[config.mk]
export PLATFORM = asap7
export DESIGN_NAME = wb_arbiter
export DESIGN_NICKNAME = d
export VERILOG_FILES = /design/src/rtl/wb_arbiter.sv
export SDC_FILE = /design/constraint.sdc
export NUM_CORES = 1
export LEC_CHECK = 0
export BUFFER_PORTS_ARGS = -buffer_cell BUFx2_ASAP7_75t_R
export CORE_MARGIN = 0.5
export CORE_UTILIZATION = 50
export CORNER = WC
export DETAILED_ROUTE_END_ITERATION = 7
export HOLD_SLACK_MARGIN = 5.0
export PLACE_DENSITY = 0.78
export SYNTH_ARGS = -nofsm -noshare
export SYNTH_HDL_FRONTEND = slang
export SYNTH_SLANG_ARGS = --single-unit
[constraint.sdc]
# times in ps, capacitances in fF
create_clock -name clk -period 1050 [get_ports clk]
set_input_delay 105 -clock clk [delete_from_list [all_inputs] [get_ports clk]]
set_output_delay 105 -clock clk [all_outputs]
set_load 5 [all_outputs]
[src/rtl/wb_arbiter.sv]
// Register-file write-port owner: merges ALU and load results through an in-order FIFO
// into one write per cycle and keeps a per-register pending-write scoreboard.
// Optional write-back forwarding to decode is enabled by defining WB_FORWARD_EN.
module wb_arbiter #(
   parameter int ADDRESS_WIDTH = 5,
   parameter int DATA_WIDTH    = 32,
   parameter int DEPTH         = 4
) (
   input  logic                     clk,
   input  logic                     rst_n,
   input  logic                     alu_valid,
   output logic                     alu_ready,
   input  logic [ADDRESS_WIDTH-1:0] alu_rd,
   input  logic [DATA_WIDTH-1:0]    alu_data,
   input  logic                     mem_valid,
   output logic                     mem_ready,
   input  logic [ADDRESS_WIDTH-1:0] mem_rd,
   input  logic [DATA_WIDTH-1:0]    mem_data,
   input  logic                     issue_valid,
   input  logic [ADDRESS_WIDTH-1:0] issue_rd,
   output logic                     issue_ready,
   input  logic [ADDRESS_WIDTH-1:0] query_rs1,
   input  logic [ADDRESS_WIDTH-1:0] query_rs2,
   output logic                     rs1_busy,
   output logic                     rs2_busy,
   output logic [ADDRESS_WIDTH-1:0] AD3,
   output logic [DATA_WIDTH-1:0]    WD3,
   output logic                     WE3,
   output logic [$clog2(DEPTH):0]   count
`ifdef WB_FORWARD_EN
   ,
   output logic [DATA_WIDTH-1:0]    rs1_fwd,
   output logic [DATA_WIDTH-1:0]    rs2_fwd
`endif
);

   localparam int PTR_W  = $clog2(DEPTH);
   localparam int CNT_W  = PTR_W + 1;
   localparam int SUM_W  = CNT_W + 1;
   localparam int NREG   = 1 << ADDRESS_WIDTH;
   localparam int PEND_W = 3;
   localparam logic [PEND_W-1:0] PEND_MAX = '1;

   logic [ADDRESS_WIDTH-1:0] fifo_rd   [DEPTH];
   logic [DATA_WIDTH-1:0]    fifo_data [DEPTH];
   logic [PTR_W-1:0]         wr_ptr;
   logic [PTR_W-1:0]         rd_ptr;
   logic [PTR_W-1:0]         alu_slot;

   logic mem_fire_p0;
   logic alu_fire_p0;
   logic mem_push_p0;
   logic alu_push_p0;
   logic pop_p0;

   logic [PEND_W-1:0] pending [NREG];
   logic [NREG-1:0]   pend_inc;
   logic [NREG-1:0]   pend_dec;
   logic              issue_fire;

   // ---- stage p0: producer handshake and FIFO write ----
   always_comb begin
      mem_ready = (count < CNT_W'(DEPTH));
      alu_ready = ((SUM_W'(count) + SUM_W'(mem_valid & mem_ready)) < SUM_W'(DEPTH));
   end

   // rd = 0 results complete the handshake but are never stored
   assign mem_fire_p0 = mem_valid & mem_ready;
   assign alu_fire_p0 = alu_valid & alu_ready;
   assign mem_push_p0 = mem_fire_p0 & (mem_rd != '0);
   assign alu_push_p0 = alu_fire_p0 & (alu_rd != '0);
   assign pop_p0      = (count != '0);
   assign alu_slot    = wr_ptr + PTR_W'(mem_push_p0);

   always_ff @(posedge clk or negedge rst_n) begin
      if (!rst_n) begin
         wr_ptr <= '0;
         rd_ptr <= '0;
         count  <= '0;
      end else begin
         wr_ptr <= wr_ptr + PTR_W'(mem_push_p0) + PTR_W'(alu_push_p0);
         rd_ptr <= rd_ptr + PTR_W'(pop_p0);
         count  <= count + CNT_W'(mem_push_p0) + CNT_W'(alu_push_p0) - CNT_W'(pop_p0);
      end
   end

   // The load result takes the lower slot so it drains ahead of a same-edge ALU result.
   always_ff @(posedge clk) begin
      if (mem_push_p0) begin
         fifo_rd[wr_ptr]   <= mem_rd;
         fifo_data[wr_ptr] <= mem_data;
      end
      if (alu_push_p0) begin
         fifo_rd[alu_slot]   <= alu_rd;
         fifo_data[alu_slot] <= alu_data;
      end
   end

   // ---- stage p1: register-file write port ----
   always_ff @(posedge clk or negedge rst_n) begin
      if (!rst_n) begin
         WE3 <= 1'b0;
         AD3 <= '0;
         WD3 <= '0;
      end else if (pop_p0) begin
         WE3 <= 1'b1;
         AD3 <= fifo_rd[rd_ptr];
         WD3 <= fifo_data[rd_ptr];
      end else begin
         WE3 <= 1'b0;
      end
   end

   // ---- scoreboard: pending writes per architectural register ----
   assign issue_ready = (pending[issue_rd] != PEND_MAX);
   assign issue_fire  = issue_valid & issue_ready & (issue_rd != '0);

   always_comb begin
      pend_inc = '0;
      pend_dec = '0;
      if (issue_fire) pend_inc[issue_rd] = 1'b1;
      if (WE3)        pend_dec[AD3]      = 1'b1;
   end

   always_ff @(posedge clk or negedge rst_n) begin
      if (!rst_n) begin
         for (int i = 0; i < NREG; i++) pending[i] <= '0;
      end else begin
         for (int i = 1; i < NREG; i++) begin
            if (pend_inc[i] && !pend_dec[i])
               pending[i] <= pending[i] + PEND_W'(1);
            else if (pend_dec[i] && !pend_inc[i] && (pending[i] != '0))
               pending[i] <= pending[i] - PEND_W'(1);
         end
      end
   end

`ifdef WB_FORWARD_EN
   logic fwd1_hit;
   logic fwd2_hit;

   // The last outstanding write is on the port this cycle, so decode may take it directly.
   always_comb begin
      fwd1_hit = WE3 && (AD3 == query_rs1) && (pending[query_rs1] == PEND_W'(1));
      fwd2_hit = WE3 && (AD3 == query_rs2) && (pending[query_rs2] == PEND_W'(1));
      rs1_busy = (pending[query_rs1] != '0) && !fwd1_hit;
      rs2_busy = (pending[query_rs2] != '0) && !fwd2_hit;
      rs1_fwd  = fwd1_hit ? WD3 : '0;
      rs2_fwd  = fwd2_hit ? WD3 : '0;
   end
`else
   always_comb begin
      rs1_busy = (pending[query_rs1] != '0);
      rs2_busy = (pending[query_rs2] != '0);
   end
`endif

   assert property (@(posedge clk) disable iff (!rst_n) count <= CNT_W'(DEPTH));
   assert property (@(posedge clk) disable iff (!rst_n) WE3 |-> (AD3 != '0));

endmodule

==> results by group, run 1 <==
Run status
  • Outcome: complete, no violations

Drt
  • ANT nets after route: 0
  • Vias/cell: 8.38
  • DRT M2 WL: 1930 um
  • Wire length on M3: 3160 um
  • Wire per inst: 2.69 um
  • Vias: 19600
  • Drt first pass iters: 4
  • DR DRC count: 0
  • Initial drt markers: 840
  • Routed M4 length: 1000 um
  • WL final: 6280 um

STA
  • Fin crit period: 884 ps
  • Final hold vios: 0
  • Setup TNS: 0 ps
  • Final setup viols: 0
  • Final Slew Violations: 0
  • Fmax: 1130 MHz
  • Fin Clk Skew: 14.4 ps
  • RSZ-0062 raised after global routing: false
  • Final period util: 0.842
  • Fin worst setup slack: 166 ps
  • Slew of the pin with the lowest slew margin: 303 ps
  • Rel. slew slack: 0.0521

Floorplan
  • Die width: 23.7 um
  • Top-level I/O count: 140
  • Die height: 23.7 um
  • Num rows: 83
  • Core Region: 507 sq um
  • Die ar.: 562 sq um
  • Initial core utilization: 0.508

Global routing
  • First-pass GRT wire length: 9460 um
  • All-Layer GR Usage: 0.132
  • Largest net degree at the start of global routing: 79
  • Vias in the first global route: 17600
  • Grt total ovfl: 0

Power and ir drop
  • Pwr/cell area: 5810 nW/um^2
  • P_leak: 2680 nW
  • Max IR drop VDD: 3.04 mV

Place
  • RD Place Congestion: 0.616
  • Port Buffers: 139
  • DP HPWL: 4290 um
  • Placed cells: 2300
  • Pre-CTS setup slack: 61.6 ps

Clock tree
  • Skew-Pair Late Insertion Delay: 131 ps
  • Clock Sinks: 286
  • # H-tree levels: 1
  • Total CTS buffers: 18
  • CTS Buffer Depth: 3
  • # hold bufs at CTS: 1
  • # Post-CTS Setup Buffers: 0
  • CTS root buffer: BUFx8
  • Post-CTS sizing: 0
  • Reg clk slew, reported paths: 22 ps
  • CTS tree: done

Critical path
  • CP max stage cell: BUFx5
  • Crit path top cell by count: INVx1
  • Required @ worst endpoint: 1141 ps
  • Worst-path maximum fanout: 47
  • Critical path class: primary input to flop
  • Nature of the critical path endpoint: flop
  • CP startpoint kind: primary input
  • Slowest stage delay, CP: 90 ps
  • Crit path DAT: 975 ps
  • CP cell instances: BUFx4, BUFx5, NAND2x1, OA211x2, OA21x2, OR4x1, OR4x1, AND3x2, INVx2, BUFx6f, AND4x1, INVx1, FAx1, INVx1, OR3x1, INVx1, AO22x1, XNOR2x2

Yosys
  • Register area share after synthesis: 0.371
  • Synth top area cells: DFFASRHQNx1 20%, DFFHQNx1 17%, AO221x1 8.6%, NOR2x1 6.7%, OA211x2 5.0%
  • Cell taking the most area after synthesis: DFFASRHQNx1
  • Ys flop type: DFFHQNx1
  • Syn avg cell area: 0.130 sq um
  • Yosys cell types: 40
  • Asr flop ratio synth: 0.483
  • Area share of the largest cell type after synthesis: 0.203
  • Yosys warning count: 1
  • Cells after Synth: 1979
  • #FFs+latches synth: 286
  • Count leader, synth: INVx1
  • Post-synth top cells: 271 x INVx1, 197 x NOR2x1, 152 x AO221x1, 148 x DFFHQNx1, 138 x DFFASRHQNx1
  • Post-Syn Area: 258 sq um

Finish
  • P&R area growth vs syn: 7.81%
  • Nets: 2281
  • ANT cells: 0
  • Fin cells: 2333
  • Share of cells above drive strength 1: 0.247

Min path
  • Class of the most critical hold timing path: primary input to async pin

Job
  • Max Cap Viol: 0
==> registers in the layout (all words and copies together) (netlist names) <==
signal and count:
fifo_data 128, pending 93, WD3 32, fifo_rd 20, AD3 5, count 3
rd_ptr 2, wr_ptr 2, WE3 1
==> placed cells by master (no fill, tap or decap), types with 4 or more instances in the layout <==
cell	synthesis	layout
AND2x2	79	79
DFFHQNx1	148	148
TIEHIx1	1	138
BUFx3	14	6
BUFx16f	0	15
AO221x1	152	152
AND4x1	19	19
BUFx10	0	4
XNOR2x2	53	53
FAx1	32	32
OR2x2	30	30
NOR2x1	197	197
INVx1	271	269
DFFASRHQNx1	138	138
XNOR2x1	4	4
AO32x1	7	7
AO22x1	6	6
AND3x1	96	96
OA21x2	42	42
OR3x1	62	62
NAND2x1	103	103
BUFx2	132	156
OA211x2	111	111
OAI22x1	5	5
AO21x1	112	112
XOR2x2	11	11
OR5x1	14	14
OAI21x1	17	17
AND5x1	4	4
AOI211x1	14	14
BUFx8	0	4
OR4x1	26	26
AOI21x1	66	66
==> layout make-up <==
cell class              instances  area [sq um]
clock buffers                  26          6.59
clock inverters                 6          1.14
fillers                      2508           229
inverters                     272          11.9
multi-input cells            1272           139
flip-flops and latches        286          95.5
well taps                     166          4.84
tie cells                     138          6.04
repair buffers                167          12.6
==> per-layer routing <==
layer | share of wire | up-vias | track usage
M7 | 0.0037 | - | 0.00410
M4 | 0.16 | 172 | 0.0345
M5 | 0.026 | 10 | 0.0225
M3 | 0.50 | 1811 | 0.277
M1 | - | 6980 | -
M6 | 0.00048 | 6 | 0.000341
M2 | 0.31 | 10600 | 0.305
==> through the flow <==
step	util	power (mW)	area [sq um]	hold slack, ps
after floorplan	-	1.29	264	76.8
after global placement	0.532	1.40	270	83.8
after detailed placement	0.532	1.41	270	83.9
after CTS	0.548	1.61	278	6.41
after global routing	0.548	1.67	278	10.6
final	0.548	1.61	278	13.9
==> final timing paths <==
kind                               from                to  slack, ps  cells past startpoint
min in group clk           mem_data[16]  fifo_data[0][16]         15                      2
min reg2reg                      WD3[3]            WD3[3]         83                      1
max reg2reg                 pending[30]       pending[50]        186                     16
min                               rst_n            WD3[5]         14                      2
max in group asynchronous         rst_n       pending[26]        807                      3
max                         issue_rd[1]       pending[50]        166                     18
==> power breakdown <==
part	internal (mW)	total (mW)	switching (mW)
clock network	0.106	0.201	0.0953
logic	0.386	0.810	0.422
registers	0.484	0.604	0.119
total	0.976	1.61	0.636
==> cell families (layout without fill, tap and decap cells) <==
group | Yosys count | in the layout | synth area share
XOR/XNOR | 68 | 68 | 0.0426
buffers and inverters | 420 | 471 | 0.0894
AO/OA/AOI/OAI | 537 | 537 | 0.251
flip-flops | 286 | 286 | 0.371
other | 1 | 138 | 0.000170
adder cells (fa/ha/maj) | 33 | 33 | 0.0259
AND/OR/NAND/NOR | 634 | 634 | 0.221
==> critical path, delay by kind of cell <==
kind	cells	cell delay, ps
buffers and inverters	7	333
AND/OR/NAND/NOR	6	308
AO/OA/AOI/OAI	3	133
XOR/XNOR	1	36
adder cells (fa/ha/maj)	1	35
No activity file was read; power rests on OpenSTA's default activity.
==> inputs of run 2 (changes only) <==
- ABC_AREA: default -> 1
- PLACE_DENSITY: 0.78 -> 0.81
- clock period: 1050 -> 810 ps (I/O delays scaled with it)
==> run 2 against run 1 <==
Clock power increased by 29%. Wire length increased by 3.9%. Utilization increased by 1.3 points. Sequential cell count unchanged. Critical path type is now flop to flop.
==> results by group, run 2 <==
Clock tree
  • Reg clk slew, reported paths: 28 ps
  • CTS Buffer Depth: 3
  • # H-tree levels: 1
  • Total CTS buffers: 18
  • Skew-Pair Late Insertion Delay: 135 ps
  • CTS root buffer: BUFx8
  • CTS tree: done
  • Clock Sinks: 286

Global routing
  • Most used routing layer: M2
  • Largest net degree at the start of global routing: 77
  • All-Layer GR Usage: 0.133
  • M4 Track Usage GR: 0.0340
  • Vias in the first global route: 19100
  • Grt total ovfl: 0
  • M3 usage: 0.291
  • M2 usage: 0.301
  • First-pass GRT wire length: 9980 um

Yosys
  • Area share of the largest cell type after synthesis: 0.197
  • Syn avg cell area: 0.126 sq um
  • Synth top area cells: DFFASRHQNx1 20%, DFFHQNx1 16%, AO221x1 8.5%, OA21x2 8.2%, INVx1 6.2%
  • Ys flop type: DFFHQNx1
  • Asr flop ratio synth: 0.483
  • Register area share after synthesis: 0.359
  • Yosys cell types: 35
  • Post-Syn Area: 266 sq um
  • Cells after Synth: 2118
  • Post-synth top cells: 379 x INVx1, 214 x OA21x2, 156 x AO221x1, 153 x AND2x2, 148 x DFFHQNx1
  • Count leader, synth: INVx1
  • #FFs+latches synth: 286
  • Yosys warning count: 1
  • Cell taking the most area after synthesis: DFFASRHQNx1

Min path
  • Hold wc startpoint: mem_data[30]
  • Class of the most critical hold timing path: primary input to flop

Critical path
  • Required @ worst endpoint: 904 ps
  • Crit path launch: pending[31]
  • CP max stage cell: DFFASRHQNx1
  • CP cell instances: NOR2x1, OAI21x1, AOI21x1, NOR2x1, NAND2x1, NOR2x1, NOR2x1, AOI21x1, BUFx6f, NAND2x2, NOR2x1, NAND2x2, FAx1, NAND2x1, OA21x2
  • Crit path top cell by count: NOR2x1
  • R2r startpoint: pending[31]
  • Nature of the critical path endpoint: flop
  • CP startpoint kind: flop
  • Crit path DAT: 833 ps
  • Worst-path maximum fanout: 14
  • Slowest stage delay, CP: 125 ps
  • Critical path class: flop to flop

Drt
  • Vias/cell: 7.89
  • Drt first pass iters: 5
  • Vias: 20600
  • DR DRC count: 0
  • Wire per inst: 2.50 um
  • ANT nets after route: 0
  • Initial drt markers: 696
  • WL final: 6530 um

Power and ir drop
  • Max IR drop VDD: 2.74 mV
  • P_leak: 3080 nW
  • Pwr/cell area: 7080 nW/um^2

Finish
  • Most common cell after layout, fill and taps aside: INVx1
  • Number of flip-flops in the largest register: 128
  • Nets: 2554
  • Commonest cells after routing, fill and taps aside: 376 x INVx1, 251 x BUFx2, 214 x OA21x2
  • ANT cells: 0
  • Largest registers: fifo_data (128), pending (93), WD3 (32)
  • Share of cells above drive strength 1: 0.316
  • Reg with most FFs: fifo_data
  • P&R area growth vs syn: 11.3%
  • Fillers: 2545

Floorplan
  • Die width: 24.1 um
  • Core Region: 528 sq um
  • Die height: 24.1 um
  • Die ar.: 579 sq um
  • Initial core utilization: 0.504
  • Top-level I/O count: 140
  • Num rows: 85

STA
  • Final period util: 0.912
  • Setup TNS: 0 ps
  • Final hold vios: 0
  • Fin crit period: 739 ps
  • Fin worst setup slack: 70.9 ps
  • Final setup viols: 0
  • Fin Clk Skew: 17.5 ps
  • Rel. slew slack: 0.166
  • Slew of the pin with the lowest slew margin: 267 ps
  • RSZ-0062 raised after global routing: false
  • Fmax: 1350 MHz
  • Final Slew Violations: 0

Run status
  • Outcome: complete, no violations

Job
  • Max Cap Viol: 0

Place
  • Port Buffers: 139
  • DP HPWL: 4520 um
  • Pre-CTS setup slack: 5.45 ps
  • RD Place Congestion: 0.622
[run 2: cell count changes after synthesis, moves of 63 or more]
cell | previous run | this run
OA21x2 | 42 | 214
AND2x2 | 79 | 153
INVx1 | 271 | 379
OA211x2 | 111 | 0
NOR2x1 | 197 | 134
[run 2: timing repair]
action | CTS | global route
setup buffers | 0 | 0
endpoints found under the hold margin | 190 | 0
hold buffers | 77 | 0
[run 2: through the flow]
stage	util	cells	area (sq um)	hold slack, ps	power (mW)
3_5_place_dp	0.535	2501	283	82.9	1.83
3_3_place_gp	0.535	2501	283	81.2	1.81
6_report	0.561	2610	296	19.6	2.10
5_1_grt	0.561	2610	296	13.0	2.16
2_1_floorplan	-	2255	272	52.8	1.66
4_1_cts	0.561	2610	296	14.7	2.09
[run 2: critical path: cells and delay by family (launching register included)]
kind	cells	cell delay, ps
DFF	1	125
buffers and inverters	1	48
adders and majority gates	1	82
and+or+nand+nor	9	316
AOI/OAI and AO/OA	4	119
[run 2: routing by layer]
metal,vias up,wire length (um),share of wire
M1,7394,-,-
M2,11000,2000,0.31
M3,1964,3340,0.51
M4,203,1020,0.16
M5,4,158,0.024
M6,0,10,0.0015
M7,-,0,0
[run 2: path summary, 6_finish.rpt]
kind | cells past startpoint | to | slack [ps]
worst max-delay path | 15 | pending[34] | 71
worst min-delay path | 3 | fifo_data[2][30] | 20
worst max register to register | 15 | pending[34] | 71
worst min register to register | 1 | pending[91] | 83
max in group asynchronous | 4 | WD3[27] | 679
min in group asynchronous | 4 | pending[83] | 20
[run 2: cell families (layout without fill, tap and decap cells)]
family / Yosys count / count (layout) / share of synthesized area
other cells: 1 / 138 / 0.000164
simple gates: 622 / 622 / 0.215
flops: 286 / 286 / 0.359
buf+inv: 508 / 693 / 0.0993
fa+ha+maj: 32 / 32 / 0.0246
xor+xnor: 64 / 64 / 0.0386
compound gates: 605 / 605 / 0.263
[run 2: layout make-up]
type / instances / area, sq um / area share
tap: 170 / 4.96 / 0.0167
clock inverter: 7 / 1.24 / 0.00419
tie: 138 / 6.04 / 0.0204
sequential: 286 / 95.5 / 0.322
inverter: 394 / 17.5 / 0.0592
timing repair buffer: 267 / 20.3 / 0.0684
multi-input combinational: 1323 / 144 / 0.487
clock buffer: 25 / 6.49 / 0.0219
[run 2: power by group]
part	internal, mW	leakage [nW]	switching, mW	total, mW
clock	0.136	152	0.122	0.259
combinational	0.528	2140	0.582	1.11
sequential	0.621	784	0.104	0.726
total	1.29	3080	0.809	2.10
==> inputs of run 3 (changes only) <==
--- a/config.mk
+++ b/config.mk
@@ -9,5 +9,5 @@
 export BUFFER_PORTS_ARGS = -buffer_cell BUFx2_ASAP7_75t_R
-export CORE_MARGIN = 0.5
 export CORE_UTILIZATION = 50
 export CORNER = WC
+export CTS_CLUSTER_DIAMETER = 20
 export DETAILED_ROUTE_END_ITERATION = 7
==> constraint.sdc (replaced) <==
# times in ps, capacitances in fF
create_clock -name clk -period 810 [get_ports clk]
set_input_delay 40.5 -clock clk [delete_from_list [all_inputs] [get_ports clk]]
set_output_delay 40.5 -clock clk [all_outputs]
set_load 5 [all_outputs]
==> run 3 against run 2 <==
Via count rose by 3.0%. Worst setup slack got worse by 14 ps. First-iteration DRC count fell by 9.3%. Non-clock buffer count rose by 121. Clock skew fell by 2.8 ps. Sequential share of layout area fell by 0.94 points. Final cell count rose by 4.6%. Global-route usage fell by 0.54 points. Sequential cell count did not move. Total power rose by 2.8%. Cell area rose by 3.0%. Critical path type unchanged. Critical endpoint is now pending[56]. Largest power group unchanged.
==> results by group, run 3 (synthesized netlist as in run 2, its figures left out) <==
Critical path
  • CP cell instances: NOR2x1, OAI21x1, AOI21x1, NOR2x1, NAND2x1, NOR2x1, NOR2x1, AOI21x1, BUFx2, NAND3x1, NOR2x1, INVx2, FAx1, INVx1, XOR2x2, OAI21x1, NAND2x1
  • Required @ worst endpoint: 907 ps
  • CP max stage cell: DFFASRHQNx1
  • Crit path top cell by count: NOR2x1
  • Crit path DAT: 850 ps
  • Critical path class: flop to flop
  • Slowest stage delay, CP: 114 ps
  • Buf+Inv Stages, Crit Path: 3
  • CP startpoint kind: flop
  • Top delay family on crit path: simple AND/OR/NAND/NOR gates
  • Worst-path maximum fanout: 6
  • Nature of the critical path endpoint: flop

Finish
  • Number of flip-flops in the largest register: 128
  • Most common cell after layout, fill and taps aside: BUFx2
  • P&R area growth vs syn: 14.6%
  • Nets: 2675
  • Commonest cells after routing, fill and taps aside: 378 x BUFx2, 376 x INVx1, 214 x OA21x2
  • Share of cells above drive strength 1: 0.348
  • ANT cells: 0
  • Largest registers: fifo_data (128), pending (93), WD3 (32)
  • Fillers: 2556
  • Reg with most FFs: fifo_data
  • Util after Layout: 0.578

Power and ir drop
  • Power Internal: 1.33 mW
  • Register share of total power: 0.336
  • Clk pwr share: 0.127
  • P_leak: 3200 nW
  • Sw Pwr: 823 uW
  • Pwr/cell area: 7070 nW/um^2
  • Max IR drop VDD: 2.92 mV
  • Comb pwr share: 0.537
  • Switching Fraction: 0.382
  • Power Total: 2.15 mW

Global routing
  • First-pass GRT wire length: 10300 um
  • All-Layer GR Usage: 0.128
  • Grt total ovfl: 0
  • Largest net degree at the start of global routing: 77
  • Vias in the first global route: 19600
  • M3 usage: 0.283
  • Most used routing layer: M2
  • M4 Track Usage GR: 0.0286
  • M2 usage: 0.284

Floorplan
  • Num rows: 85
  • Initial core utilization: 0.504
  • Die ar.: 628 sq um
  • Core Region: 528 sq um
  • Die width: 25.1 um
  • Die height: 25.1 um
  • Top-level I/O count: 140

STA
  • Slew of the pin with the lowest slew margin: 261 ps
  • Fmax: 1330 MHz
  • Fin crit period: 753 ps
  • Final period util: 0.930
  • Rel. slew slack: 0.183
  • Fin Clk Skew: 14.6 ps
  • Final hold vios: 0
  • Final setup viols: 0
  • RSZ-0062 raised after global routing: false
  • Final Slew Violations: 0

Place
  • Port Buffers: 139
  • RD Place Congestion: 0.616
  • DP HPWL: 4520 um

Clock tree
  • # H-tree levels: 1
  • # hold bufs at CTS: 202
  • Reg clk slew, reported paths: 23 ps
  • CTS root buffer: BUFx8
  • CTS Buffer Depth: 3
  • Clock Sinks: 286
  • Total CTS buffers: 18
  • CTS tree: done
  • # Post-CTS Setup Buffers: 0
  • Skew-Pair Late Insertion Delay: 132 ps

Drt
  • Wire per inst: 2.47 um
  • Vias/cell: 7.77
  • Vias: 21200
  • Initial drt markers: 631
  • Drt first pass iters: 5
  • WL final: 6750 um
  • DR DRC count: 0
  • ANT nets after route: 0

Min path
  • Class of the most critical hold timing path: primary input to flop

Job
  • Max Cap Viol: 0

Run status
  • Outcome: complete, no violations
## run 3: cell types whose count changed in the layout (fill, tap and decap cells not counted), sizes merged
cell and delta:
BUF +123, CKINVDC -1, INV -1
## run 3: layer usage
layer  routed length [um]  share of wire
M7                      0              0
M6                      0              0
M5                    197          0.029
M4                   1060           0.16
M3                   3480           0.52
M2                   2010           0.30
## run 3: through the flow
| stage | hold WS [ps] | TNS (ps) | instance area [sq um] | setup WS, ps | cells |
|---|---|---|---|---|---|
| detailed placement | 72.5 | -162 | 282 | -21.6 | 2492 |
| finish | 8.29 | 0 | 305 | 56.9 | 2731 |
| global placement | 70.8 | -0.874 | 282 | -0.874 | 2492 |
| floorplan | 12.3 | 0 | 272 | 156 | 2255 |
| global route | 5.08 | 0 | 305 | 34.4 | 2731 |
| CTS | 5.03 | 0 | 305 | 65.9 | 2726 |
## run 3: path summary, 6_finish.rpt
check,cells past startpoint,slack (ps),to,startpoint
max reg2reg,17,57,pending[56],pending[80]
min in group asynchronous,5,15,pending[82],rst_n
max,17,57,pending[56],pending[80]
max in group asynchronous,5,712,WD3[0],rst_n
min,4,8,fifo_data[3][5],mem_data[5]
min reg2reg,1,85,pending[91],pending[91]
## run 3: tightest hold or removal path: stages
cell and delay [ps]:
BUFx2 24, BUFx2 32, AND2x2 31, AO221x1 32
## run 3: cell type report
| class | instances | area, sq um | area share |
|---|---|---|---|
| inverter | 394 | 17.5 | 0.0575 |
| timing repair buffer | 388 | 28.9 | 0.0947 |
| tap | 170 | 4.96 | 0.0163 |
| multi-input combinational | 1323 | 144 | 0.472 |
| clock buffer | 27 | 7.16 | 0.0235 |
| clock inverter | 5 | 0.846 | 0.00277 |
| tie | 138 | 6.04 | 0.0198 |
| sequential | 286 | 95.5 | 0.313 |
## run 3: power groups by stage
| stage | registers [mW] | logic, mW | clock network, mW |
|---|---|---|---|
| 4_1_cts | 0.724 | 1.14 | 0.274 |
| 2_1_floorplan | 0.712 | 0.950 | 0 |
| 3_3_place_gp | 0.731 | 1.08 | 0 |
| 6_report | 0.725 | 1.16 | 0.274 |
| 3_5_place_dp | 0.733 | 1.09 | 0 |
| 5_1_grt | 0.733 | 1.20 | 0.283 |
